File: src/rtl/shift_deserializer_pkg.sv
// Shared types and constants for shift_deserializer.
// Optional build macro: SHIFT_DESERIALIZER_PARITY_EN (adds the PARITY state).
package shift_deserializer_pkg;

  localparam int   SD_DEFAULT_WIDTH = 4;
  localparam logic DIR_LSB_FIRST    = 1'b0;
  localparam logic DIR_MSB_FIRST    = 1'b1;

  typedef enum logic [1:0] {
    ST_IDLE   = 2'd0,
    ST_SHIFT  = 2'd1,
    ST_HOLD   = 2'd2
`ifdef SHIFT_DESERIALIZER_PARITY_EN
    ,
    ST_PARITY = 2'd3
`endif
  } sd_state_e;

endpackage

File: src/rtl/shift_deserializer_bit_counter.sv
// Bit counter for shift_deserializer: clear / load-to-one / increment,
// with a terminal-count flag raised while the next bit completes a word.
module bit_counter #(
  parameter int MAX = 4,
  parameter int CW  = $clog2(MAX + 1)
) (
  input  logic clk_i,
  input  logic rst_i,
  input  logic clr_i,
  input  logic load_i,
  input  logic inc_i,
  output logic tc_o
);

  logic [CW-1:0] count_q;

  // Count captured bits; clear has priority, then load, then increment.
  always_ff @(posedge clk_i or posedge rst_i) begin
    if (rst_i) begin
      count_q <= '0;
    end else if (clr_i) begin
      count_q <= '0;
    end else if (load_i) begin
      count_q <= CW'(1);
    end else if (inc_i && (count_q != CW'(MAX))) begin
      count_q <= count_q + CW'(1);
    end
  end

  assign tc_o = (count_q == CW'(MAX - 1));

endmodule

File: src/rtl/shift_deserializer.sv
// Serial-to-parallel deserializer with LSB/MSB-first order, ready/valid
// output handshake and sticky overrun flag.
// Optional build macro: SHIFT_DESERIALIZER_PARITY_EN (even parity bit after
// each word, reported on parity_err_o).
module shift_deserializer
  import shift_deserializer_pkg::*;
#(
  parameter int WIDTH = SD_DEFAULT_WIDTH
) (
  input  logic             clk_i,
  input  logic             rst_i,
  input  logic             clr_i,
  input  logic             ser_in_i,
  input  logic             ser_valid_i,
  input  logic             dir_i,
  input  logic             out_ready_i,
  output logic [WIDTH-1:0] out_data_o,
  output logic             out_valid_o,
  output logic             busy_o,
  output logic             overrun_o
`ifdef SHIFT_DESERIALIZER_PARITY_EN
  ,
  output logic             parity_err_o
`endif
);

  localparam int CNT_W = $clog2(WIDTH + 1);

  sd_state_e        state_q;
  logic [WIDTH-1:0] buf_q;
  logic             dir_q;
  logic             out_valid_q;
  logic             busy_q;
  logic             overrun_q;
`ifdef SHIFT_DESERIALIZER_PARITY_EN
  logic             par_q;
  logic             parity_err_q;
`endif

  logic capture_first;
  logic cnt_inc;
  logic cnt_clr;
  logic cnt_tc;

  function automatic logic [WIDTH-1:0] shift_bit(input logic [WIDTH-1:0] b,
                                                 input logic d,
                                                 input logic dir);
    logic [WIDTH-1:0] r;
    r = b;
    case (dir)
      DIR_LSB_FIRST: r = {d, b[WIDTH-1:1]};
      DIR_MSB_FIRST: r = {b[WIDTH-2:0], d};
      default:       r = b;
    endcase
    return r;
  endfunction

  // Decide how the bit counter moves this cycle.
  always_comb begin
    capture_first = 1'b0;
    cnt_inc       = 1'b0;
    cnt_clr       = clr_i;
    case (state_q)
      ST_IDLE:  capture_first = ser_valid_i;
      ST_SHIFT: begin
        if (ser_valid_i) begin
          if (cnt_tc) cnt_clr = 1'b1;
          else        cnt_inc = 1'b1;
        end
      end
      ST_HOLD:  capture_first = ser_valid_i & out_ready_i;
      default:  ;
    endcase
  end

  bit_counter #(
    .MAX (WIDTH),
    .CW  (CNT_W)
  ) u_bit_counter (
    .clk_i  (clk_i),
    .rst_i  (rst_i),
    .clr_i  (cnt_clr),
    .load_i (capture_first),
    .inc_i  (cnt_inc),
    .tc_o   (cnt_tc)
  );

  // Main FSM: captures bits, assembles the word and drives registered outputs.
  always_ff @(posedge clk_i or posedge rst_i) begin
    if (rst_i) begin
      state_q      <= ST_IDLE;
      buf_q        <= '0;
      dir_q        <= DIR_LSB_FIRST;
      out_valid_q  <= 1'b0;
      busy_q       <= 1'b0;
      overrun_q    <= 1'b0;
`ifdef SHIFT_DESERIALIZER_PARITY_EN
      par_q        <= 1'b0;
      parity_err_q <= 1'b0;
`endif
    end else if (clr_i) begin
      state_q      <= ST_IDLE;
      buf_q        <= '0;
      dir_q        <= DIR_LSB_FIRST;
      out_valid_q  <= 1'b0;
      busy_q       <= 1'b0;
      overrun_q    <= 1'b0;
`ifdef SHIFT_DESERIALIZER_PARITY_EN
      par_q        <= 1'b0;
      parity_err_q <= 1'b0;
`endif
    end else begin
      case (state_q)
        ST_IDLE: begin
          if (ser_valid_i) begin
            // First bit of a word always shifts into a cleared buffer.
            buf_q   <= shift_bit('0, ser_in_i, dir_i);
            dir_q   <= dir_i;
            busy_q  <= 1'b1;
            state_q <= ST_SHIFT;
`ifdef SHIFT_DESERIALIZER_PARITY_EN
            par_q   <= ser_in_i;
`endif
          end
        end
        ST_SHIFT: begin
          if (ser_valid_i) begin
            buf_q <= shift_bit(buf_q, ser_in_i, dir_q);
`ifdef SHIFT_DESERIALIZER_PARITY_EN
            par_q <= par_q ^ ser_in_i;
            if (cnt_tc) state_q <= ST_PARITY;
`else
            if (cnt_tc) begin
              state_q     <= ST_HOLD;
              out_valid_q <= 1'b1;
              busy_q      <= 1'b0;
            end
`endif
          end
        end
`ifdef SHIFT_DESERIALIZER_PARITY_EN
        ST_PARITY: begin
          if (ser_valid_i) begin
            parity_err_q <= par_q ^ ser_in_i;
            state_q      <= ST_HOLD;
            out_valid_q  <= 1'b1;
            busy_q       <= 1'b0;
          end
        end
`endif
        ST_HOLD: begin
          if (out_ready_i) begin
            out_valid_q  <= 1'b0;
`ifdef SHIFT_DESERIALIZER_PARITY_EN
            parity_err_q <= 1'b0;
`endif
            if (ser_valid_i) begin
              // Word consumed and next word starts on the same edge.
              buf_q   <= shift_bit('0, ser_in_i, dir_i);
              dir_q   <= dir_i;
              busy_q  <= 1'b1;
              state_q <= ST_SHIFT;
`ifdef SHIFT_DESERIALIZER_PARITY_EN
              par_q   <= ser_in_i;
`endif
            end else begin
              state_q <= ST_IDLE;
            end
          end else if (ser_valid_i) begin
            overrun_q <= 1'b1;
          end
        end
        default: state_q <= ST_IDLE;
      endcase
    end
  end

  assign out_data_o  = buf_q;
  assign out_valid_o = out_valid_q;
  assign busy_o      = busy_q;
  assign overrun_o   = overrun_q;
`ifdef SHIFT_DESERIALIZER_PARITY_EN
  assign parity_err_o = parity_err_q;
`endif

endmodule

File: config.mk
export PLATFORM = asap7
export DESIGN_NAME = shift_deserializer
export DESIGN_NICKNAME = d
export VERILOG_FILES = /design/src/rtl/shift_deserializer_pkg.sv /design/src/rtl/shift_deserializer_bit_counter.sv /design/src/rtl/shift_deserializer.sv
export SDC_FILE = /design/constraint.sdc
export NUM_CORES = 1
export LEC_CHECK = 0
export ABC_AREA = 1
export ABC_CLOCK_PERIOD_IN_PS = 322
export BUFFER_PORTS_ARGS = -buffer_cell BUFx3_ASAP7_75t_R
export CAP_MARGIN = 40
export CORE_MARGIN = 1.2
export CORE_UTILIZATION = 60
export CORNER = TC
export CTS_BUF_LIST = BUFx4_ASAP7_75t_R BUFx8_ASAP7_75t_R
export CTS_CLUSTER_DIAMETER = 40
export DETAILED_ROUTE_END_ITERATION = 10
export GPL_TIMING_DRIVEN = 0
export PLACE_DENSITY = 0.83
export SLEW_MARGIN = 20
export SYNTH_ARGS = -nofsm -noshare
export SYNTH_HDL_FRONTEND = slang
export SYNTH_SLANG_ARGS = --single-unit
File: constraint.sdc
# times in ps, capacitances in fF
create_clock -name clk_i -period 322 [get_ports clk_i]
set_input_delay 48.3 -clock clk_i [delete_from_list [all_inputs] [get_ports clk_i]]
set_output_delay 48.3 -clock clk_i [all_outputs]
set_load 2 [all_outputs]
==> parameters.txt, run 1 <==
Parameter                              Value

Critical path
  Setup slack on the worst flop-to-flop path ... 67 ps
  Critical Path Sink Type ... flip-flop
  CP required ... 353 ps
  Reg-to-reg startpoint ... state_q[0]
  Depth of the most critical reg-to-reg path ... 6
  Critical path launch point type ... flip-flop
  Critical path start-end classification ... flip-flop to flip-flop
  Arrival time at the worst endpoint ... 286 ps
  Reg2Reg Capture Point ... u_bit_counter.count_q[0]
  Maximum fanout count along the critical path ... 6

Timing
  Final setup viols ... 0
  Minimum clock period ... 255 ps
  Peak clock frequency supported by timing ... 3.92 GHz
  Hold violation count in the final report ... 0
  Number of max-slew violations in the final report ... 0
  Sum Neg Setup Slack ... 0 ps
  Worst clock skew on the final layout ... 1.88 ps
  Worst Max-Slew Pin Slew ... 116 ps
  Final period util ... 0.792
  Worst slew margin relative to its limit ... 0.639
  RSZ-0062 raised after global routing ... no

Floorplan
  Starting density of the core ... 0.637
  Overall die area ... 56.5 um2
  Core Footprint ... 24.7 um2
  Die span in y ... 7.52 um
  Die X ... 7.52 um
  Number of top-level design ports ... 14
  Number of placement rows ... 18

Worst hold path
  Worst Hold Path Cells ... 2
  Hold Crit Start ... clr_i
  Hold Path End ... dir_q
  Worst Hold Class ... primary input to flip-flop

Route
  Drt wl/cell ... 1.43 um
  Detailed-routing wirelength on M2 ... 103 um
  Total via count after detailed routing ... 1064
  Via-to-Cell Ratio ... 5.85
  Total wire length after detailed routing ... 260 um
  Detailed-routed wire length on M3 ... 136 um
  Antenna-violating nets left ... 0
  DR iter-0 viols ... 7
  Detailed-routing iteration count for the pre-antenna-repair pass ... 4
  M4 Routed Length ... 16 um
  Number of DRC violations after detailed routing ... 0

Clocking
  Number of H-tree levels ... 1
  Number of clock buffers inserted by TritonCTS ... 3
  Clock-pin slew reported for the worst setup and hold paths after clock tree synthesis ... 17 ps
  Clock latency at the later pin of the worst-skew pair ... 49 ps
  Clock tree root buffer cell ... BUFx4_ASAP7_75t_R
  TritonCTS clock tree ... done
  Number of gates resized after CTS ... 0
  Clock Sinks ... 13
  Maximum clock path buffer count ... 2
  Hold-fix buffers, CTS ... 0
  Total setup buffers inserted after CTS ... 0

Cells and area
  Ratio of cells with drive above 1 in the final layout ... 0.267
  Number of filler instances in the final layout ... 135
  Count of antenna diodes in the layout ... 0
  Total area of multi-input combinational cells ... 9.29 um2
  Flip-flop and latch area ... 4.93 um2
  Final non-filler cell total ... 182
  Total Nets Final ... 154
  Area growth from synthesis to final layout ... 18.7%

Yosys
  Portion of the post-synthesis area used by sequential elements ... 0.314
  Leading cell types by total area after synthesis ... DFFASRHQNx1_ASAP7_75t_R (31%), OAI21x1_ASAP7_75t_R (11%), NAND2x1_ASAP7_75t_R (8.9%)
  Cell accounting for the most synthesized area ... DFFASRHQNx1_ASAP7_75t_R
  Dominant cell by count in the synthesized netlist ... NAND2x1_ASAP7_75t_R
  Commonest cells post-synth ... NAND2x1_ASAP7_75t_R (16), OAI21x1_ASAP7_75t_R (15), INVx1_ASAP7_75t_R (14)
  #FFs+latches synth ... 13
  Number of warning messages in the yosys log ... 1
  Top-area cell type share of the netlist area ... 0.314
  Synth Flop Type ... DFFASRHQNx1_ASAP7_75t_R
  Syn Inst Count ... 119
  Count of distinct cell types in the synthesized netlist ... 28
  Cell area after synthesis ... 15.7 um2
  Mean cell area of the mapped netlist ... 0.132 um2
  Fraction of registers with async set or reset after synthesis ... 1.00

Power and ir drop
  Ratio of total power to cell area ... 12900 mW/mm2
  Lkg Pwr ... 12.9 nW
  Max IR drop VDD ... 0.00679 V

Place
  Count of port buffers added during placement ... 11
  Detailed-placement wirelength estimate ... 216 um
  Placer congestion estimate ... 0.502
  Cells after DPL ... 178

Global route
  Vias in the first global route ... 1046
  Remaining global-route overflow ... 0
  Pin count of the biggest net entering global routing ... 14
  Total global-route track usage ... 0.0624
  Wire length of the first global-routing pass ... 466 um

Run
  Max Cap Viol ... 0

Outcome
  Outcome ... finished clean
stage by stage:
step | area [um2] | power (W) | util | setup slack [ps] | hold slack [ps]
3_3_place_gp | 18.3 | 0.000202 | 0.740 | 69.3 | 64.3
5_1_grt | 18.7 | 0.000252 | 0.757 | 57.6 | 10.4
3_5_place_dp | 18.3 | 0.000204 | 0.740 | 67.3 | 64.4
6_report | 18.7 | 0.000241 | 0.757 | 67.0 | 10.6
2_1_floorplan | 16.2 | 0.000183 | - | 81.5 | 53.9
4_1_cts | 18.7 | 0.000242 | 0.757 | 68.7 | 9.83
report_power, final:
part	internal (W)	leakage [nW]	switching [W]
Clock	0.0000222	0.477	0.0000156
Combinational	0.0000486	10.4	0.0000896
Sequential	0.0000516	1.96	0.0000137
cell type report:
type | count | share of cell area
plain buffers | 4 | 0.0242
flip-flops and latches | 13 | 0.264
tie cells | 13 | 0.0305
well taps | 36 | 0.0562
clock buffers | 4 | 0.0219
inverters | 20 | 0.0539
multi-input cells | 81 | 0.498
repair buffers | 11 | 0.0516
state kept, by name (all words and copies together) (netlist names):
name	count
out_data_o	4
u_bit_counter.count_q	3
state_q	2
busy_o	1
dir_q	1
out_valid_o	1
overrun_o	1
per-layer routing:
metal	global-route usage	part of all wire	up-vias
M1	-	-	422
M2	0.143	0.40	591
M3	0.126	0.52	43
M4	0.0187	0.062	8
M5	0.0147	0.015	0
M6	0	0	0
M7	0	0	-
worst max path at each step:
| stage | start | endpoint | cells past startpoint |
|---|---|---|---|
| floorplan | state_q[0] | out_data_o[1] | 7 |
| global placement | state_q[0] | out_data_o[1] | 7 |
| detailed placement | state_q[0] | out_data_o[1] | 7 |
| CTS | state_q[0] | out_data_o[0] | 7 |
| global route | state_q[0] | u_bit_counter.count_q[0] | 6 |
| finish | state_q[0] | u_bit_counter.count_q[0] | 6 |
kinds of logic after synthesis:
| kind of cell | after synthesis | share of synthesized area |
|---|---|---|
| AND/OR/NAND/NOR | 52 | 0.353 |
| AO/OA/AOI/OAI | 28 | 0.227 |
| buffers and inverters | 24 | 0.0928 |
| flip-flops | 13 | 0.314 |
| XOR/XNOR | 1 | 0.0102 |
| other | 1 | 0.00278 |
critical path, stage by stage (launching register included):
cell and delay (ps):
DFFASRHQNx1_ASAP7_75t_R 88, INVx4_ASAP7_75t_R 27, NAND3x1_ASAP7_75t_R 38, NOR2x1_ASAP7_75t_R 25
NAND2x1_ASAP7_75t_R 25, NAND3x1_ASAP7_75t_R 15, NAND2x1_ASAP7_75t_R 17
placed cells by master (no fill, tap or decap), types with 2 or more instances in the layout:
cell type / n
AND3x1_ASAP7_75t_R: 4
AOI211x1_ASAP7_75t_R: 5
AOI22x1_ASAP7_75t_R: 2
BUFx3_ASAP7_75t_R: 12
BUFx4_ASAP7_75t_R: 4
BUFx6f_ASAP7_75t_R: 2
DFFASRHQNx1_ASAP7_75t_R: 13
INVx1_ASAP7_75t_R: 14
INVx2_ASAP7_75t_R: 4
NAND2x1_ASAP7_75t_R: 16
NAND2x2_ASAP7_75t_R: 3
NAND3x1_ASAP7_75t_R: 6
NOR2x1_ASAP7_75t_R: 13
NOR2x2_ASAP7_75t_R: 4
NOR3x1_ASAP7_75t_R: 2
OA21x2_ASAP7_75t_R: 3
OAI21x1_ASAP7_75t_R: 15
TIEHIx1_ASAP7_75t_R: 13
(Power assumes the default switching activity.)
==> inputs of run 2 (changes only) <==
Settings changed: ABC_AREA 1 to 0, ABC_CLOCK_PERIOD_IN_PS 322 to 264, CORE_UTILIZATION 60 to 58, PLACE_DENSITY 0.83 to 0.82.
Clock period 322 ps to 264 ps, I/O delays scaled along.
==> run 2 against run 1 <==
  * Clock skew fell by 0.61 ps
  * Count of clock-buffer cells in the layout did not move
  * Non-clock buffer count rose by 1
  * Largest power group is now clock
==> parameters.txt, run 2 <==
Parameter                              Value

Yosys
  Cell accounting for the most synthesized area ... DFFASRHQNx1_ASAP7_75t_R
  Synth Flop Type ... DFFASRHQNx1_ASAP7_75t_R
  Fraction of registers with async set or reset after synthesis ... 1.00 (unchanged)
  Mean cell area of the mapped netlist ... 0.127 um2 (-4.0%)
  Cell area after synthesis ... 11.8 um2 (-25%)
  Portion of the post-synthesis area used by sequential elements ... 0.418 (+0.104)
  Number of warning messages in the yosys log ... 1 (unchanged)
  Count of distinct cell types in the synthesized netlist ... 23 (-18%)
  Commonest cells post-synth ... INVx1_ASAP7_75t_R (17), DFFASRHQNx1_ASAP7_75t_R (13), AO21x1_ASAP7_75t_R (10)
  Dominant cell by count in the synthesized netlist ... INVx1_ASAP7_75t_R
  Leading cell types by total area after synthesis ... DFFASRHQNx1_ASAP7_75t_R (42%), AO21x1_ASAP7_75t_R (7.4%), AND2x2_ASAP7_75t_R (6.7%)
  #FFs+latches synth ... 13 (unchanged)
  Top-area cell type share of the netlist area ... 0.418 (+0.104)
  Syn Inst Count ... 93 (-22%)

Critical path
  Critical path start-end classification ... flip-flop to flip-flop
  CP max stage delay ... 69 ps (-19 ps)
  Arrival time at the worst endpoint ... 281 ps (-6 ps)
  Maximum fanout count along the critical path ... 7 (+1)
  Reg2Reg Capture Point ... out_valid_o
  Depth of the most critical reg-to-reg path ... 5 (-1)
  Critical path launch point type ... flip-flop
  Critical Path Sink Type ... flip-flop
  Series of cell instances along the critical path ... INVx3 -> OR3x1 -> OR4x1 -> OA211x2 -> NOR2x2
  CP required ... 296 ps (-57 ps)
  Setup slack on the worst flop-to-flop path ... 15 ps (-52 ps)
  Reg-to-reg startpoint ... state_q[1]
  Cell with the largest stage delay on the worst path ... DFFASRHQNx1_ASAP7_75t_R

Clocking
  Number of clock buffers inserted by TritonCTS ... 3 (unchanged)
  TritonCTS clock tree ... done
  Number of H-tree levels ... 1 (unchanged)
  Clock Sinks ... 13 (unchanged)
  Maximum clock path buffer count ... 2 (unchanged)
  Number of gates resized after CTS ... 0 (unchanged)
  Clock tree root buffer cell ... BUFx4_ASAP7_75t_R
  Clock latency at the later pin of the worst-skew pair ... 48 ps (about the same)
  Clock-pin slew reported for the worst setup and hold paths after clock tree synthesis ... 17 ps (about the same)

Place
  Placer congestion estimate ... 0.510 (+1.6%)
  Count of port buffers added during placement ... 12 (+1)
  Cells after DPL ... 149 (-16%)
  Detailed-placement wirelength estimate ... 165 um (-24%)

Global route
  Wire length of the first global-routing pass ... 384 um (-18%)
  Pin count of the biggest net entering global routing ... 14 (unchanged)
  Total global-route track usage ... 0.0624 (about the same)
  Remaining global-route overflow ... 0 (unchanged)
  Vias in the first global route ... 869 (-17%)

Worst hold path
  Worst Hold Class ... primary input to flip-flop
  Hold Path End ... out_data_o[0]
  Worst Hold Path Cells ... 2 (unchanged)
  Hold Crit Start ... clr_i

Cells and area
  Count of antenna diodes in the layout ... 0 (unchanged)
  Ratio of cells with drive above 1 in the final layout ... 0.344 (+0.0771)
  Area growth from synthesis to final layout ... 25.5%
  Commonest cells after routing, fill and taps aside ... INVx1_ASAP7_75t_R (17), BUFx3_ASAP7_75t_R (14), DFFASRHQNx1_ASAP7_75t_R (13), TIEHIx1_ASAP7_75t_R (13), AO21x1_ASAP7_75t_R (10)
  Total Nets Final ... 130 (-16%)
  Number of flip-flops in the largest register ... 4 (unchanged)
  Most common cell after layout, fill and taps aside ... INVx1_ASAP7_75t_R
  Final non-filler cell total ... 154 (-15%)

Timing
  Final period util ... 0.941 (+0.149)
  Minimum clock period ... 249 ps (-6.46 ps)
  Worst hold margin ... 10.8 ps (+0.150 ps)
  Worst clock skew on the final layout ... 1.26 ps (-0.612 ps)
  RSZ-0062 raised after global routing ... no
  Peak clock frequency supported by timing ... 4.02 GHz (+2.6%)
  Sum Neg Setup Slack ... 0 ps (unchanged)
  Worst Max-Slew Pin Slew ... 108 ps (-7.46 ps)
  Final setup viols ... 0 (unchanged)
  Hold violation count in the final report ... 0 (unchanged)
  Number of max-slew violations in the final report ... 0 (unchanged)
  Worst slew margin relative to its limit ... 0.662 (+0.0233)

Floorplan
  Overall die area ... 47.7 um2 (-16%)
  Die span in y ... 6.91 um (-8.1%)
  Die X ... 6.91 um (-8.1%)
  Core Footprint ... 19.1 um2 (-22%)
  Number of placement rows ... 16 (-2)
  Number of top-level design ports ... 14 (unchanged)
  Starting density of the core ... 0.617 (-0.0205)

Route
  Drt wl/cell ... 1.47 um (+3.2%)
  Total via count after detailed routing ... 897 (-16%)
  Detailed-routed wire length on M3 ... 113 um (-17%)
  M4 Routed Length ... 21 um (+31%)
  Total wire length after detailed routing ... 227 um (-13%)
  Number of DRC violations after detailed routing ... 0 (unchanged)
  DR iter-0 viols ... 27 (+20)
  Via-to-Cell Ratio ... 5.82 (-0.37%)
  Detailed-routing iteration count for the pre-antenna-repair pass ... 2 (-2)
  Antenna-violating nets left ... 0 (unchanged)
  Detailed-routing wirelength on M2 ... 83 um (-19%)

Power and ir drop
  Internal power contribution ... 0.0000791 W (-35%)
  Ratio of total power to cell area ... 7810 mW/mm2 (-40%)
  Net switching power ... 0.0000365 W (-69%)
  Lkg Pwr ... 10.8 nW (-16%)
  Switch share ... 0.316 (-0.177)
  Part of the power in combinational logic ... 0.239 (-0.334)
  Power share of the clock group ... 0.396 (+0.239)
  Max IR drop VDD ... 0.00307 V (-55%)
  Share of total power in sequential cells ... 0.365 (+0.094)

Run
  Max Cap Viol ... 0 (unchanged)

Outcome
  Outcome ... finished clean
## run 2: repair_timing
item                       in CTS  in global routing
hold buffers                    0                  0
setup endpoints to repair       1                  0
setup buffers                   1                  0
## run 2: cell families (layout without fill, tap and decap cells)
kind of cell | Yosys count | after routing | share of synthesized area
compound gates | 27 | 27 | 0.246
simple gates | 30 | 30 | 0.237
buf+inv | 22 | 39 | 0.0952
flops | 13 | 13 | 0.418
other cells | 1 | 13 | 0.00371
## run 2: how the worst max path moves through the flow
stage | start | end | slack, ps
floorplan | state_q[1] | out_valid_o | 17
global placement | state_q[1] | out_valid_o | 6
detailed placement | state_q[1] | out_valid_o | 4
CTS | state_q[1] | out_valid_o | 18
global route | state_q[1] | out_valid_o | 11
finish | state_q[1] | out_valid_o | 15
## run 2: metal layers
layer  share of wire  vias up  global-route usage
M6                 0        0                   0
M7                 0        -                   0
M3              0.50       58               0.124
M5             0.035        0              0.0290
M2              0.37      475               0.133
M4             0.093        9              0.0180
M1                 -      355                   -
## run 2: layout make-up
type	count	area, um2
repair buffers	13	1.14
multi-input cells	57	5.70
flip-flops and latches	13	4.93
plain buffers	3	0.233
fillers	104	4.33
clock buffers	4	0.408
well taps	32	0.933
tie cells	13	0.569
inverters	19	0.889
## run 2: critical path: cells and delay by family (launching register included)
family | cells | cell delay, ps
DFF | 1 | 69
buffers and inverters | 1 | 17
AOI/OAI and AO/OA | 1 | 45
and+or+nand+nor | 3 | 101
## run 2: through the flow
stage | total power (W) | area [um2] | setup WS [ps] | util
finish | 0.000116 | 14.8 | 15.5 | 0.774
global route | 0.000119 | 14.8 | 10.9 | 0.774
CTS | 0.000116 | 14.8 | 17.6 | 0.774
detailed placement | 0.0000704 | 14.3 | 4.36 | 0.748
global placement | 0.0000700 | 14.3 | 6.44 | 0.748
floorplan | 0.0000638 | 12.3 | 17.0 | -
## run 2: power by group through the flow
stage	registers (W)	clock network, W	logic (W)
final	0.0000422	0.0000458	0.0000276
after global routing	0.0000425	0.0000478	0.0000291
after CTS	0.0000422	0.0000463	0.0000276
after detailed placement	0.0000430	0	0.0000273
after global placement	0.0000430	0	0.0000270
after floorplan	0.0000426	0	0.0000212
==> inputs of run 3 (changes only) <==
Settings changed: ABC_CLOCK_PERIOD_IN_PS 264 to 220, CORE_UTILIZATION 58 to 52, PLACE_DENSITY 0.82 to 0.78.
Clock period 264 ps to 220 ps, I/O delays scaled along.
==> run 3 against run 2 <==
  * The flow now finishes with violations (setup timing)
  * Worst setup slack got worse by 20 ps
  * Sequential power is 19% higher
  * Register-to-register slack worse by 20 ps
  * Total power increased by 21%
  * First-iteration DRC count up 15%
  * Design area increased by 4.4%
  * Die area up 7.5%
  * Core utilization down 5.7 points
  * Critical path depth unchanged
  * Highest routed layer unchanged
==> parameters.txt, run 3 (synthesis results as in run 2) <==
Parameter                              Value

Timing
  Minimum clock period ... 224 ps (-24.4 ps)
  Final period util ... 1.02 (+0.0771)
  RSZ-0062 raised after global routing ... yes
  Peak clock frequency supported by timing ... 4.46 GHz (+11%)
  Number of max-slew violations in the final report ... 0 (unchanged)
  Worst Max-Slew Pin Slew ... 110 ps (+2.19 ps)
  Final setup viols ... 1 (+1)
  Worst slew margin relative to its limit ... 0.655 (-0.00684)
  Worst clock skew on the final layout ... 1.55 ps (+0.290 ps)
  Slack of the critical path ... -4.07 ps (-19.6 ps)
  Hold violation count in the final report ... 0 (unchanged)

Global route
  Wire length of the first global-routing pass ... 392 um (+2.1%)
  Vias in the first global route ... 905 (+4.1%)
  Total global-route track usage ... 0.0606 (-0.00177)
  Global-route track usage on M4 ... 0.0182 (+0.000187)
  Remaining global-route overflow ... 0 (unchanged)
  Fraction of M2 tracks used by global routing ... 0.131 (-0.00178)
  Pin count of the biggest net entering global routing ... 14 (unchanged)
  M3 track demand over resource in global routing ... 0.121 (-0.00344)
  Most heavily used metal layer in global routing ... M2

Power and ir drop
  Total power draw ... 0.000140 W (+21%)
  Lkg Pwr ... 11.9 nW (+10%)
  Ratio of total power to cell area ... 9070 mW/mm2 (+16%)
  Max IR drop VDD ... 0.00393 V (+28%)

Outcome
  Violated checks ... setup timing
  Outcome ... finished, violations left

Clocking
  Clock tree root buffer cell ... BUFx4_ASAP7_75t_R
  Hold-fix buffers, CTS ... 0 (unchanged)
  Clock-pin slew reported for the worst setup and hold paths after clock tree synthesis ... 17 ps (about the same)
  Number of clock buffers inserted by TritonCTS ... 3 (unchanged)
  Clock latency at the later pin of the worst-skew pair ... 48 ps (about the same)
  Clock Sinks ... 13 (unchanged)
  TritonCTS clock tree ... done
  Number of H-tree levels ... 1 (unchanged)
  Maximum clock path buffer count ... 2 (unchanged)

Critical path
  Critical Path Sink Type ... flip-flop
  Capturing instance or port of the critical path ... out_valid_o
  Start point of the critical path ... state_q[1]
  Reg-to-reg startpoint ... state_q[1]
  Critical path start-end classification ... flip-flop to flip-flop
  CP required ... 253 ps (-43 ps)
  Depth of the most critical reg-to-reg path ... 5 (unchanged)
  Setup slack on the worst flop-to-flop path ... -4 ps (-20 ps)
  Critical path launch point type ... flip-flop
  Arrival time at the worst endpoint ... 257 ps (-24 ps)
  Reg2Reg Capture Point ... out_valid_o
  Maximum fanout count along the critical path ... 2 (-5)

Cells and area
  Count of antenna diodes in the layout ... 0 (unchanged)
  Number of filler instances in the final layout ... 109 (+4.8%)
  Ratio of cells with drive above 1 in the final layout ... 0.383 (+0.0386)
  Commonest cells after routing, fill and taps aside ... BUFx3_ASAP7_75t_R (21), INVx1_ASAP7_75t_R (17), DFFASRHQNx1_ASAP7_75t_R (13), TIEHIx1_ASAP7_75t_R (13), AO21x1_ASAP7_75t_R (10)
  Number of flip-flops in the largest register ... 4 (unchanged)
  Total Nets Final ... 136 (+4.6%)
  Most common cell after layout, fill and taps aside ... BUFx3_ASAP7_75t_R
  Final non-filler cell total ... 162 (+5.2%)
  Area growth from synthesis to final layout ... 31.0%

Run
  Max Cap Viol ... 0 (unchanged)

Route
  Number of DRC violations after detailed routing ... 0 (unchanged)
  Drt wl/cell ... 1.39 um (-5.8%)
  DR iter-0 viols ... 31 (+15%)
  Antenna-violating nets left ... 0 (unchanged)
  Detailed-routing iteration count for the pre-antenna-repair pass ... 3 (+1)
  Total via count after detailed routing ... 890 (-0.78%)
  Total wire length after detailed routing ... 225 um (-0.88%)
  Via-to-Cell Ratio ... 5.49 (-5.7%)

Place
  Cells after DPL ... 151 (+1.3%)
  Placer congestion estimate ... 0.486 (-4.7%)
  Count of port buffers added during placement ... 12 (unchanged)
  Detailed-placement wirelength estimate ... 164 um (-0.43%)

Worst hold path
  Worst Hold Path Cells ... 2 (unchanged)
  Worst Hold Class ... primary input to flip-flop

Floorplan
  Die X ... 7.16 um (+3.7%)
  Starting density of the core ... 0.547 (-0.0696)
  Number of top-level design ports ... 14 (unchanged)
  Overall die area ... 51.3 um2 (+7.5%)
  Core Footprint ... 21.6 um2 (+13%)
  Number of placement rows ... 17 (+1)
  Die span in y ... 7.16 um (+3.7%)
==> run 3: cell count changes in the layout (fill, tap and decap cells not counted) <==
cell / delta
BUFx3_ASAP7_75t_R: +7
BUFx2_ASAP7_75t_R: -1
NOR2x1_ASAP7_75t_R: -1
NOR2x2_ASAP7_75t_R: +1
==> run 3: where the power goes <==
| group | internal [W] | switching, W |
|---|---|---|
| registers | 0.0000467 | 0.00000372 |
| logic | 0.0000171 | 0.0000178 |
| clock network | 0.0000325 | 0.0000224 |
| total | 0.0000963 | 0.0000439 |
==> run 3: worst min path at each step <==
stage / start / end / slack, ps
floorplan: rst_i / busy_o / 39
global placement: clr_i / out_data_o[3] / 58
detailed placement: clr_i / out_data_o[3] / 58
CTS: clr_i / out_data_o[3] / 4
global route: clr_i / out_data_o[3] / 4
finish: clr_i / out_data_o[3] / 4
==> run 3: metrics by stage <==
step | hold WS (ps) | setup slack (ps) | TNS, ps | utilization | cell area, um2
global route | 4.30 | -8.48 | -8.95 | 0.717 | 15.5
finish | 4.31 | -4.07 | -4.07 | 0.717 | 15.5
detailed placement | 58.3 | -41.6 | -67.4 | 0.666 | 14.4
CTS | 3.72 | -0.707 | -0.707 | 0.713 | 15.4
floorplan | 38.6 | -26.9 | -29.0 | - | 12.3
global placement | 57.8 | -38.4 | -58.7 | 0.666 | 14.4
==> run 3: what timing repair did <==
action                                  CTS  global route
endpoints found under the setup margin    5             5
setup buffers                             6             1
pin swaps                                 3             3
cloned                                    0             0
resized for setup                         2             0
==> run 3: layer usage <==
| layer | part of all wire | vias up | routed length (um) |
|---|---|---|---|
| M4 | 0.071 | 10 | 16 |
| M3 | 0.50 | 39 | 112 |
| M6 | 0 | 0 | 0 |
| M2 | 0.39 | 474 | 87 |
| M5 | 0.036 | 0 | 8 |
| M1 | - | 367 | - |
| M7 | 0 | - | 0 |
==> run 3: layout make-up <==
class                      count  area [um2]  share of cell area
timing repair buffer          19        1.66               0.108
inverter                      19       0.889              0.0575
clock buffer                   4       0.408              0.0264
tap                           34       0.991              0.0642
sequential                    13        4.93               0.319
buffer                         3       0.248              0.0160
tie                           13       0.569              0.0368
multi-input combinational     57        5.76               0.373
==> run 3: critical path: stages, from the launching register on <==
cell and delay [ps]:
DFFASRHQNx1_ASAP7_75t_R 69, INVx3_ASAP7_75t_R 11, OR3x1_ASAP7_75t_R 33, OR4x1_ASAP7_75t_R 43, OA211x2_ASAP7_75t_R 42, NOR2x2_ASAP7_75t_R 10
